### src/rtl/output_display_driver.sv
// output_display_driver: 8-bit value -> decimal via sequential double-dabble -> 4-digit muxed 7-seg scan.
// Latency: load edge to new digits in the display regs = 9 cycles; scan outputs are registered (+1).
// Backpressure: none; a load while busy is held in a one-deep pending slot (latest load wins).
// Optional feature: define SIGNED_DISPLAY_EN to treat value_i as two's complement with a '-' sign digit.
module output_display_driver #(
  parameter int DATA_WIDTH  = 8,
  parameter int REFRESH_DIV = 16
) (
  input  logic                  clk,
  input  logic                  reset,
  input  logic [DATA_WIDTH-1:0] value_i,
  input  logic                  load_i,
  output logic                  busy_o,
  output logic                  done_o,
  output logic [6:0]            seg_o,
  output logic [3:0]            an_o
);

  localparam int          RW         = (REFRESH_DIV > 2) ? $clog2(REFRESH_DIV) : 1;
  localparam logic [3:0]  CODE_BLANK = 4'hF;
  localparam logic [3:0]  CODE_MINUS = 4'hE;

  typedef enum logic [1:0] {ST_IDLE, ST_SHIFT, ST_COMMIT} state_t;

  state_t                  state_q, state_d;
  logic                    start, step, commit;
  logic [DATA_WIDTH-1:0]   start_val, start_mag;
  logic                    start_neg;

  logic [DATA_WIDTH-1:0]   shift_q;
  logic [11:0]             bcd_q, bcd_adj;
  logic [2:0]              cnt_q;
  logic                    sign_q;
  logic                    pend_vld_q;
  logic [DATA_WIDTH-1:0]   pend_val_q;
  logic                    done_q;
  logic [3:0][3:0]         digit_q;

  logic [RW-1:0]           ref_cnt_q;
  logic [1:0]              scan_idx_q;
  logic [6:0]              seg_q;
  logic [3:0]              an_q;

  // Map a digit code to active-low segments {g,f,e,d,c,b,a}.
  function automatic logic [6:0] seg_of(input logic [3:0] code);
    case (code)
      4'd0:       seg_of = 7'b1000000;
      4'd1:       seg_of = 7'b1111001;
      4'd2:       seg_of = 7'b0100100;
      4'd3:       seg_of = 7'b0110000;
      4'd4:       seg_of = 7'b0011001;
      4'd5:       seg_of = 7'b0010010;
      4'd6:       seg_of = 7'b0000010;
      4'd7:       seg_of = 7'b1111000;
      4'd8:       seg_of = 7'b0000000;
      4'd9:       seg_of = 7'b0010000;
      CODE_MINUS: seg_of = 7'b0111111;
      default:    seg_of = 7'b1111111;
    endcase
  endfunction

  // A load arriving in the commit cycle is newer than anything pending, so it wins.
  assign start_val = load_i ? value_i : pend_val_q;

`ifdef SIGNED_DISPLAY_EN
  assign start_neg = start_val[DATA_WIDTH-1];
  assign start_mag = start_val[DATA_WIDTH-1]
                   ? (~start_val) + {{(DATA_WIDTH-1){1'b0}}, 1'b1}
                   : start_val;
`else
  assign start_neg = 1'b0;
  assign start_mag = start_val;
`endif

  // FSM state register.
  always_ff @(posedge clk) begin
    if (reset) state_q <= ST_IDLE;
    else       state_q <= state_d;
  end

  // FSM next state and datapath strobes.
  always_comb begin
    state_d = state_q;
    start   = 1'b0;
    step    = 1'b0;
    commit  = 1'b0;
    case (state_q)
      ST_IDLE: begin
        if (load_i) begin
          start   = 1'b1;
          state_d = ST_SHIFT;
        end
      end
      ST_SHIFT: begin
        step = 1'b1;
        if (cnt_q == 3'd7) state_d = ST_COMMIT;
      end
      ST_COMMIT: begin
        commit = 1'b1;
        if (load_i || pend_vld_q) begin
          start   = 1'b1;
          state_d = ST_SHIFT;
        end else begin
          state_d = ST_IDLE;
        end
      end
      default: state_d = ST_IDLE;
    endcase
  end

  // Add-3 correction on every BCD nibble that is 5 or more, ahead of the shift.
  always_comb begin
    bcd_adj = bcd_q;
    for (int n = 0; n < 3; n++) begin
      if (bcd_q[4*n +: 4] >= 4'd5) bcd_adj[4*n +: 4] = bcd_q[4*n +: 4] + 4'd3;
    end
  end

  // Double-dabble shift register, BCD accumulator, step counter and sign.
  always_ff @(posedge clk) begin
    if (reset) begin
      shift_q <= '0;
      bcd_q   <= '0;
      cnt_q   <= '0;
      sign_q  <= 1'b0;
    end else if (start) begin
      shift_q <= start_mag;
      bcd_q   <= '0;
      cnt_q   <= '0;
      sign_q  <= start_neg;
    end else if (step) begin
      {bcd_q, shift_q} <= {bcd_adj[10:0], shift_q, 1'b0};
      cnt_q            <= cnt_q + 3'd1;
    end
  end

  // One-deep pending slot: filled by loads during SHIFT, consumed at COMMIT.
  always_ff @(posedge clk) begin
    if (reset) begin
      pend_vld_q <= 1'b0;
      pend_val_q <= '0;
    end else if (state_q == ST_SHIFT && load_i) begin
      pend_vld_q <= 1'b1;
      pend_val_q <= value_i;
    end else if (state_q == ST_COMMIT) begin
      pend_vld_q <= 1'b0;
    end
  end

  // Display digit registers with leading-zero blanking; units digit is always shown.
  always_ff @(posedge clk) begin
    if (reset) begin
      digit_q <= {4{CODE_BLANK}};
      done_q  <= 1'b0;
    end else begin
      done_q <= commit;
      if (commit) begin
        digit_q[0] <= bcd_q[3:0];
        digit_q[1] <= (bcd_q[11:4] == 8'd0) ? CODE_BLANK : bcd_q[7:4];
        digit_q[2] <= (bcd_q[11:8] == 4'd0) ? CODE_BLANK : bcd_q[11:8];
        digit_q[3] <= sign_q ? CODE_MINUS : CODE_BLANK;
      end
    end
  end

  // Free-running refresh counter; the scan index advances on each wrap, units first.
  always_ff @(posedge clk) begin
    if (reset) begin
      ref_cnt_q  <= '0;
      scan_idx_q <= '0;
    end else if (ref_cnt_q == RW'(REFRESH_DIV - 1)) begin
      ref_cnt_q  <= '0;
      scan_idx_q <= scan_idx_q + 2'd1;
    end else begin
      ref_cnt_q  <= ref_cnt_q + RW'(1);
    end
  end

  // Registered pin drivers so segments and anodes switch together.
  always_ff @(posedge clk) begin
    if (reset) begin
      seg_q <= 7'h7F;
      an_q  <= 4'hF;
    end else begin
      seg_q <= seg_of(digit_q[scan_idx_q]);
      an_q  <= ~(4'b0001 << scan_idx_q);
    end
  end

  assign busy_o = (state_q != ST_IDLE);
  assign done_o = done_q;
  assign seg_o  = seg_q;
  assign an_o   = an_q;

endmodule

### config.mk
export PLATFORM = ihp-sg13g2
export DESIGN_NAME = output_display_driver
export DESIGN_NICKNAME = d
export VERILOG_FILES = /design/src/rtl/output_display_driver.sv
export SDC_FILE = /design/constraint.sdc
export NUM_CORES = 1
export LEC_CHECK = 0
export BUFFER_PORTS_ARGS = -buffer_cell sg13g2_buf_2
export CORE_MARGIN = 20
export CORE_UTILIZATION = 53
export DETAILED_ROUTE_END_ITERATION = 10
export PLACE_DENSITY = 0.8
export RECOVER_POWER = 50
export SYNTH_ARGS = -nofsm -noshare
export SYNTH_HDL_FRONTEND = slang
export SYNTH_SLANG_ARGS = --single-unit
### constraint.sdc
create_clock -name clk -period 1.1 [get_ports clk]
set_input_delay 0.11 -clock clk [delete_from_list [all_inputs] [get_ports clk]]
set_output_delay 0.11 -clock clk [all_outputs]
set_load 0.005 [all_outputs]
==> results of run 1 <==
sequential cells by signal (all words and copies together) (netlist names):
| signal | count |
|---|---|
| bcd_q | 12 |
| cnt_q | 3 |
| ref_cnt_q | 4 |
| scan_idx_q | 2 |
| digit_q | 12 |
| an_o | 4 |
| pend_val_q | 8 |
| shift_q | 8 |
| done_o | 1 |
| seg_o | 7 |
| state_q | 2 |
| pend_vld_q | 1 |
timing repair:
item | CTS | global route
cloned | 0 | 0
setup buffers | 0 | 3
gates resized for setup | 1 | 6
setup endpoints to repair | 3 | 14
endpoints found under the hold margin | 8 | 0
hold buffers | 8 | 0
pin swaps | 0 | 3
power by group:
| group | switching (W) | internal, W | total (W) |
|---|---|---|---|
| sequential | 0.0000264 | 0.00310 | 0.00313 |
| clock | 0.000608 | 0.00109 | 0.00170 |
| combinational | 0.000162 | 0.000113 | 0.000276 |
| total | 0.000796 | 0.00431 | 0.00511 |
per-layer routing:
metal | GRT usage, % | up-vias | wire (µm)
Metal1 | - | 1387 | -
Metal2 | 16.68 | 1093 | 5311
Metal3 | 9.103 | 59 | 3563
Metal4 | 0 | 0 | 305
Metal5 | 0 | - | 0
cells by family (layout without fill, tap and decap cells):
logic type	Yosys count	in the layout
AND/OR/NAND/NOR	136	136
buffers and inverters	28	96
XOR/XNOR	12	12
multiplexers	17	17
other	1	64
flip-flops	64	64
AO/OA/AOI/OAI	73	73
layout make-up:
cell class / instances / area (µm²) / share of cell area [%]
clock buffers: 17 / 391.9 / 5.547
repair buffers: 73 / 700.4 / 9.913
multi-input cells: 238 / 2339 / 33.10
tie cells: 64 / 464.5 / 6.574
flip-flops and latches: 64 / 3137 / 44.40
inverters: 6 / 32.66 / 0.4622
worst max-delay path, cell delays in order, from the launching register on:
cell and delay, ps:
dfrbpq_2 220, buf_1 90, or2_2 120, mux2_2 180, buf_2 110, nand2b_1 110
nand3_1 60, nand3_1 70
worst max path at each step:
stage	end	depth (start not counted)
after detailed placement	seg_o[3]$_SDFF_PP1_	5
after floorplan	seg_o[3]$_SDFF_PP1_	7
final	seg_o[6]$_SDFF_PP1_	7
after global routing	seg_o[3]$_SDFF_PP1_	6
after CTS	seg_o[3]$_SDFF_PP1_	6
after global placement	seg_o[3]$_SDFF_PP1_	5
metrics by stage:
| stage | hold slack [ps] | cells |
|---|---|---|
| floorplan | 215.8 | 394 |
| global placement | 287.7 | 434 |
| detailed placement | 292.4 | 434 |
| CTS | 4.383 | 459 |
| global route | 59.75 | 462 |
| finish | 64.05 | 462 |
cells in the final DEF (no fill, tap or decap), types with 2 or more instances in the layout:
| master | synthesis | layout |
|---|---|---|
| a21o_1 | 3 | 3 |
| a21oi_1 | 31 | 31 |
| a221oi_1 | 4 | 4 |
| a22oi_1 | 14 | 14 |
| and2_1 | 3 | 3 |
| buf_1 | 11 | 33 |
| buf_2 | 6 | 28 |
| buf_4 | 0 | 3 |
| buf_8 | 5 | 18 |
| dfrbpq_1 | 64 | 63 |
| dlygate4sd3_1 | 0 | 8 |
| inv_1 | 6 | 6 |
| mux2_1 | 10 | 10 |
| mux2_2 | 7 | 7 |
| nand2_1 | 49 | 49 |
| nand2b_1 | 7 | 6 |
| nand3_1 | 16 | 16 |
| nand3b_1 | 4 | 4 |
| nor2_1 | 34 | 33 |
| nor2b_1 | 3 | 2 |
| nor3_1 | 8 | 8 |
| o21ai_1 | 21 | 21 |
| or2_1 | 5 | 5 |
| or2_2 | 5 | 5 |
| tiehi | 1 | 64 |
| xnor2_1 | 6 | 6 |
| xor2_1 | 6 | 6 |
==> impl_metrics.csv, run 1 <==
group,metric,value,unit
outcome,status,"finished with violations",
outcome,violations,"max-fanout violations",
cts,cts_made_buffers,17,
timing,finClkSkew,4.706,ps
hold_path,hold_path_class,"primary input to flip-flop",
global_route,grt_pass1_wl,14.72,mm
logic_synthesis,synthSimpleGateAreaFrac,19.30,%
global_route,overflow,0,
global_route,grtUsageTotal,6.210,%
routing,drt_pre_antenna_iters,4,
cts,htree_num_levels,4,
layout,final_area,7065,µm²
cts,clkLatencyLatePin,330,ps
cts,cts_root_buf,"buf_4",
die,die_h,144.2,µm
setup_path,crit_type,"flip-flop to flip-flop",
global_route,antenna_found_initial,0,
power,finalPower,0.005106,W
placement,dp_slack,-20.01,ps
timing,final.setup.tns,0,ps
cts,path_clk_slew,30,ps
die,die_w,144.2,µm
routing,drc,0,
layout,antenna_cells,0,
routing,via_per_inst,5.496,
cts,cts_num_sinks,64,
logic_synthesis,synth_xor_area_share,3.028,%
placement,place.port_buffers,23,
cts,clockBufferDepth,2,
layout,drive_above_1_share,14.07,%
logic_synthesis,ys.warnings.count,1,
flow_run,maxCapViolCount,0,
setup_path,timing.rr.end,"seg_o[6]$_SDFF_PP1_",
die,tapCellCount,0,
logic_synthesis,yosys.cell_types.count,27,
setup_path,critPathCaptureType,"flip-flop",
setup_path,startpoint,"scan_idx_q[0]$_SDFFE_PP0P_",
timing,rsz0062_at_grt,"true",
hold_path,worstHoldPathCells,2,
logic_synthesis,synthMuxAreaShare,5.582,%
placement,place_congestion,0.5043,
placement,placed_cell_area,6492,µm²
logic_synthesis,ys_top_cells_by_count,"64 x dfrbpq_1, 49 x nand2_1, 34 x nor2_1",
timing,fmax,919.3,MHz
timing,fin_crit,1088,ps
setup_path,r2r_start,"scan_idx_q[0]$_SDFFE_PP0P_",
logic_synthesis,synth_top_area_share,54.50,%
logic_synthesis,synth_comb_area_leader,"simple AND/OR/NAND/NOR gates",
power,p_per_area,722.6,nW/µm²
routing,wl,9.180,mm
logic_synthesis,synth_compound_area_share,12.51,%
timing,timing.slew.headroom,91.54,%
layout,fin_util,69.34,%
setup_path,cp.required,1300,ps
logic_synthesis,syn_area,5753,µm²
global_route,grt_pass1_vias,2469,
setup_path,reg2reg_depth,7,
die,initial_core_util,56.46,%
layout,nets,475,
timing,setup_violations,0,
timing,post-route-period-util,98.89,%
timing,worst_pin_slew,212.0,ps
timing,hold_violations,0,
die,core_area,10190,µm²
setup_path,crit_path_max_fanout,8,
routing,ant_nets,0,
timing,setup_slack,12.25,ps
placement,hpwl,6.685,mm
timing,drv_fanout,1,
die,dieArea,20790,µm²
logic_synthesis,synth_seq_cells,64,
logic_synthesis,avgSynthCellArea,17.38,µm²
timing,finalMaxSlewViolations,0,
setup_path,reg2reg_slack,10,ps
setup_path,worstPathArrival,1290,ps
logic_synthesis,ys_seq_area_share,54.50,%
routing,vias,2539,
logic_synthesis,yosys.cell_count.top_type,"dfrbpq_1",
power,leakagePower,232.6,nW
routing,drtIter0Drc,150,
power,ir_drop,9.281,mV
cts,cts_tree,"built",
logic_synthesis,synth_area_leaders,"dfrbpq_1 54%, nand2_1 6.2%, a21oi_1 4.9%",
logic_synthesis,yosys.area.top_type,"dfrbpq_1",
routing,wire_per_inst,19.87,µm
hold_path,worstHoldStart,"reset",
die,io_pins,24,
hold_path,min_to,"seg_o[0]$_SDFF_PP1_",
logic_synthesis,synth_cells,331,
layout,fill_cells,499,
die,core.rowCount,26,
layout,syn_to_final_growth,22.80,%
setup_path,start_kind,"flip-flop",
global_route,grt_max_degree,17,
logic_synthesis,synth_ff_type,"dfrbpq_1",
Note: power is estimated with default switching activity, not from simulation.
==> inputs of run 2 (changes only) <==
- PLACE_DENSITY: 0.8 -> 0.83
==> run 2 against run 1 <==
The run still ends with max-fanout violations unresolved. Count of clock-buffer cells in the layout unchanged. Non-clock buffer count rose by 3. Register-to-register slack barely moved. Critical path type unchanged. Critical endpoint is now seg_o[0]$_SDFF_PP1_.
==> impl_metrics.csv, run 2 (synthesis gave the netlist of run 1 again) <==
group,metric,value,unit
timing,finClkSkew,6.062,ps
power,ir_drop,10.82,mV
setup_path,timing.rr.end,"seg_o[0]$_SDFF_PP1_",
outcome,status,"finished with violations",
global_route,grt_pass1_wl,15.34,mm
die,die_w,144.2,µm
setup_path,cp.required,1320,ps
timing,finalMaxSlewViolations,0,
cts,cts_root_buf,"buf_4",
power,leakagePower,237.1,nW
timing,worst_pin_slew,266.1,ps
die,core_area,10190,µm²
layout,antenna_cells,0,
die,io_pins,24,
layout,final_area,7024,µm²
timing,setup_violations,0,
die,initial_core_util,56.46,%
routing,via_per_inst,5.602,
layout,top_regs,"bcd_q (12), digit_q (12)",
placement,place.port_buffers,23,
die,dieArea,20790,µm²
cts,cts_tree,"built",
layout,fill_cells,485,
timing,timing.slew.headroom,89.39,%
hold_path,hold_path_class,"primary input to flip-flop",
power,p_per_area,726.9,nW/µm²
global_route,overflow,0,
cts,clkLatencyLatePin,330,ps
global_route,grt_pass1_vias,2554,
global_route,antenna_found_initial,0,
cts,cts_num_sinks,64,
outcome,violations,"max-fanout violations",
layout,nets,478,
placement,place_congestion,0.5014,
global_route,grt_max_degree,17,
timing,hold_violations,0,
layout,syn_to_final_growth,22.08,%
setup_path,r2r_start,"scan_idx_q[0]$_SDFFE_PP0P_",
routing,drtIter0Drc,185,
global_route,grtUsageTotal,6.409,%
cts,clockBufferDepth,2,
setup_path,worstPathArrival,1290,ps
die,die_h,144.2,µm
die,core.rowCount,26,
cts,cts_made_buffers,17,
timing,fmax,930.1,MHz
timing,fin_crit,1075,ps
hold_path,min_to,"pend_vld_q$_SDFFE_PP0P_",
layout,fin_util,68.93,%
routing,wl,9.254,mm
setup_path,critPathCaptureType,"flip-flop",
timing,post-route-period-util,97.74,%
setup_path,crit_path_max_fanout,8,
layout,drive_above_1_share,10.11,%
routing,drc,0,
setup_path,start_kind,"flip-flop",
routing,drt_pre_antenna_iters,4,
routing,vias,2605,
routing,ant_nets,0,
die,tapCellCount,0,
placement,placed_cell_area,6463,µm²
setup_path,crit_type,"flip-flop to flip-flop",
hold_path,worstHoldStart,"load_i",
layout,mostFrequentLayoutCell,"tiehi",
flow_run,maxCapViolCount,0,
placement,hpwl,6.884,mm
layout,final_cell_mix,"64 x tiehi, 63 x dfrbpq_1, 54 x buf_1",
setup_path,reg2reg_slack,20,ps
routing,wire_per_inst,19.90,µm
cts,htree_num_levels,4,
setup_path,reg2reg_depth,7,
cts,path_clk_slew,30,ps
timing,rsz0062_at_grt,"true",
timing,drv_fanout,1,
hold_path,worstHoldPathCells,3,
run 2: changes by cell type in the layout (fill, tap and decap cells not counted):
cell | previous run | this run
buf_8 | 18 | 16
and2_1 | 3 | 2
buf_2 | 28 | 12
nor2b_2 | 1 | 0
and2_2 | 0 | 1
buf_1 | 33 | 54
nor2b_1 | 2 | 3
run 2: metal layers:
layer | vias up | GRT usage [%] | routed length, µm
Metal5 | - | 0 | 0
Metal4 | 0 | 0 | 428
Metal3 | 85 | 9.268 | 3640
Metal2 | 1132 | 17.38 | 5186
Metal1 | 1388 | - | -
run 2: worst max path at each step:
stage | start | end | cells after the start
floorplan | scan_idx_q[0]$_SDFFE_PP0P_ | seg_o[3]$_SDFF_PP1_ | 7
detailed placement | scan_idx_q[0]$_SDFFE_PP0P_ | seg_o[3]$_SDFF_PP1_ | 5
global placement | scan_idx_q[0]$_SDFFE_PP0P_ | seg_o[1]$_SDFF_PP1_ | 6
CTS | scan_idx_q[0]$_SDFFE_PP0P_ | seg_o[3]$_SDFF_PP1_ | 5
global route | scan_idx_q[0]$_SDFFE_PP0P_ | seg_o[0]$_SDFF_PP1_ | 7
finish | scan_idx_q[0]$_SDFFE_PP0P_ | seg_o[0]$_SDFF_PP1_ | 7
run 2: power breakdown:
group	internal, W	total (W)	switching, W
clock network	0.00109	0.00172	0.000622
registers	0.00310	0.00313	0.0000281
logic	0.000102	0.000259	0.000157
total	0.00430	0.00511	0.000807
run 2: area by class of cell:
| class | instances | area [µm²] | share of cell area [%] |
|---|---|---|---|
| Clock buffer | 17 | 391.9 | 5.580 |
| Tie cell | 64 | 464.5 | 6.613 |
| Inverter | 6 | 32.66 | 0.4650 |
| Timing Repair Buffer | 76 | 660.4 | 9.403 |
| Multi-Input combinational cell | 238 | 2337 | 33.27 |
| Sequential cell | 64 | 3137 | 44.67 |
run 2: timing repair:
| action | in CTS | in global routing |
|---|---|---|
| hold buffers | 8 | 0 |
| resized for setup | 1 | 6 |
| pin swaps | 0 | 3 |
| endpoints found under the setup margin | 4 | 12 |
| setup buffers | 0 | 5 |
| hold endpoints to repair | 8 | 0 |
run 2: metrics by stage:
stage	cells	hold slack (ps)	setup slack, ps	setup TNS (ps)	power, W
floorplan	394	215.8	48.03	0	0.003318
finish	465	55.26	24.85	0	0.005105
global route	465	58.65	-28.29	-56.61	0.005272
CTS	460	48.92	22.92	0	0.005127
global placement	435	287.3	45.44	0	0.003380
detailed placement	435	291.1	-19.62	-22.33	0.003391
run 2: critical path, stage by stage (launching register included):
cell      delay (ps)
dfrbpq_2         220
buf_1             90
or2_2            130
mux2_2           150
buf_4             90
a21o_1           120
a22oi_1           80
or2_1             80
==> inputs of run 3 (changes only) <==
- SETUP_SLACK_MARGIN: unset -> 0.15
==> run 3 against run 2 <==
The flow finishes with violations (max-fanout violations, negative setup slack). Register-to-register slack got worse by 40 ps. Design area rose by 3.3%. Worst setup slack got worse by 44 ps. Final cell count rose by 1.3%. Wire length rose by 3.0%. Clock power barely moved. Die area did not move. Hold slack improved by 77 ps. Critical path depth fell by 1. Sequential share of layout area fell by 1.4 points. Critical endpoint is now seg_o[3]$_SDFF_PP1_.
==> impl_metrics.csv, run 3 (synthesis gave the netlist of run 1 again) <==
group,metric,value,unit
outcome,status,"finished with violations",
outcome,violations,"max-fanout violations, negative setup slack",
timing,finalMaxSlewViolations,0,
setup_path,worstPathArrival,1310,ps
global_route,grtUsageTotal,6.310,%
hold_path,hold_path_class,"primary input to flip-flop",
timing,fmax,893.7,MHz
layout,antenna_cells,0,
setup_path,crit_path_max_fanout,7,
placement,dp_slack,-28.23,ps
routing,ant_nets,0,
power,finalPower,0.005158,W
layout,top_regs,"bcd_q (12), digit_q (12)",
power,p_per_area,711.3,nW/µm²
timing,rsz0062_at_grt,"true",
timing,finClkSkew,4.574,ps
global_route,antenna_found_initial,0,
timing,timing.slew.headroom,91.76,%
global_route,overflow,0,
power,ir_drop,5.652,mV
timing,post-route-period-util,101.7,%
routing,wire_per_inst,20.24,µm
global_route,grt_max_degree,17,
die,dieArea,20790,µm²
timing,holdWs,132.4,ps
cts,cts_tree,"built",
cts,clkLatencyLatePin,330,ps
cts,cts_made_buffers,17,
placement,place_congestion,0.4965,
layout,final_cell_mix,"64 x tiehi, 62 x dfrbpq_1, 49 x nand2_1",
die,io_pins,24,
flow_run,maxCapViolCount,0,
timing,worst_pin_slew,206.7,ps
setup_path,crit_type,"flip-flop to flip-flop",
layout,mostFrequentLayoutCell,"tiehi",
die,initial_core_util,56.46,%
routing,vias,2641,
setup_path,start_kind,"flip-flop",
layout,drive_above_1_share,13.80,%
placement,hpwl,6.538,mm
layout,nets,484,
setup_path,reg2reg_slack,-20,ps
layout,syn_to_final_growth,26.05,%
die,core.rowCount,26,
die,core_area,10190,µm²
routing,wl,9.532,mm
routing,drtIter0Drc,187,
timing,setup_slack,-18.95,ps
power,leakagePower,228.5,nW
timing,setup_violations,2,
setup_path,cp.required,1300,ps
routing,via_per_inst,5.607,
cts,cts_num_sinks,64,
layout,fin_util,71.17,%
routing,drc,0,
placement,dp.cells,435,
cts,path_clk_slew,30,ps
timing,hold_violations,0,
layout,fin_cells,471,
global_route,grt_pass1_wl,15.19,mm
routing,drt_pre_antenna_iters,4,
global_route,grt_pass1_vias,2557,
placement,place.port_buffers,23,
timing,drv_fanout,1,
cts,cts_root_buf,"buf_4",
setup_path,critPathCaptureType,"flip-flop",
timing,fin_crit,1119,ps
die,tapCellCount,0,
cts,clockBufferDepth,2,
die,die_w,144.2,µm
die,die_h,144.2,µm
cts,htree_num_levels,4,
[run 3: metrics by stage]
| stage | area, µm² | setup TNS, ps |
|---|---|---|
| after detailed placement | 6463 | -28.23 |
| after global routing | 7252 | -321.3 |
| after CTS | 7154 | 0 |
| final | 7252 | -23.24 |
| after global placement | 6463 | 0 |
| after floorplan | 6211 | 0 |
[run 3: metal layers]
layer	track usage (%)	vias up	wire length [µm]
Metal5	0	-	8
Metal4	0.1534	2	516
Metal3	9.053	91	3744
Metal2	17.05	1147	5262
Metal1	-	1401	-
[run 3: final timing paths]
path | start | endpoint | cells past startpoint
worst max-delay path | scan_idx_q[0]$_SDFFE_PP0P_ | seg_o[3]$_SDFF_PP1_ | 6
worst min register to register | pend_val_q[1]$_SDFFE_PP0P_ | pend_val_q[1]$_SDFFE_PP0P_ | 2
worst max register to register | scan_idx_q[0]$_SDFFE_PP0P_ | seg_o[3]$_SDFF_PP1_ | 6
worst min-delay path | load_i | shift_q[0]$_SDFFE_PP0P_ | 4
[run 3: worst max-delay path, cell delays in order, from the launching register on]
cell	delay (ps)
dfrbpq_2	220
buf_8	90
or2_2	120
mux2_2	170
nand2b_2	140
mux2_1	140
o21ai_1	110
[run 3: area by class of cell]
| class | count | area [µm²] |
|---|---|---|
| sequential | 64 | 3139 |
| fill | 471 | 2938 |
| multi-input combinational | 238 | 2370 |
| timing repair buffer | 82 | 854.6 |
| tie | 64 | 464.5 |
| clock buffer | 17 | 391.9 |
| inverter | 6 | 32.66 |
[run 3: timing repair]
action / in CTS / in global routing
setup endpoints to repair: 28 / 38
resized for setup: 15 / 23
pin swaps: 2 / 4
setup buffers: 9 / 1
endpoints found under the hold margin: 8 / 0
hold buffers: 9 / 0
[run 3: power breakdown]
group | total (W) | switching, W | internal [W]
sequential | 0.00313 | 0.0000286 | 0.00310
combinational | 0.000309 | 0.000168 | 0.000141
clock | 0.00172 | 0.000624 | 0.00109
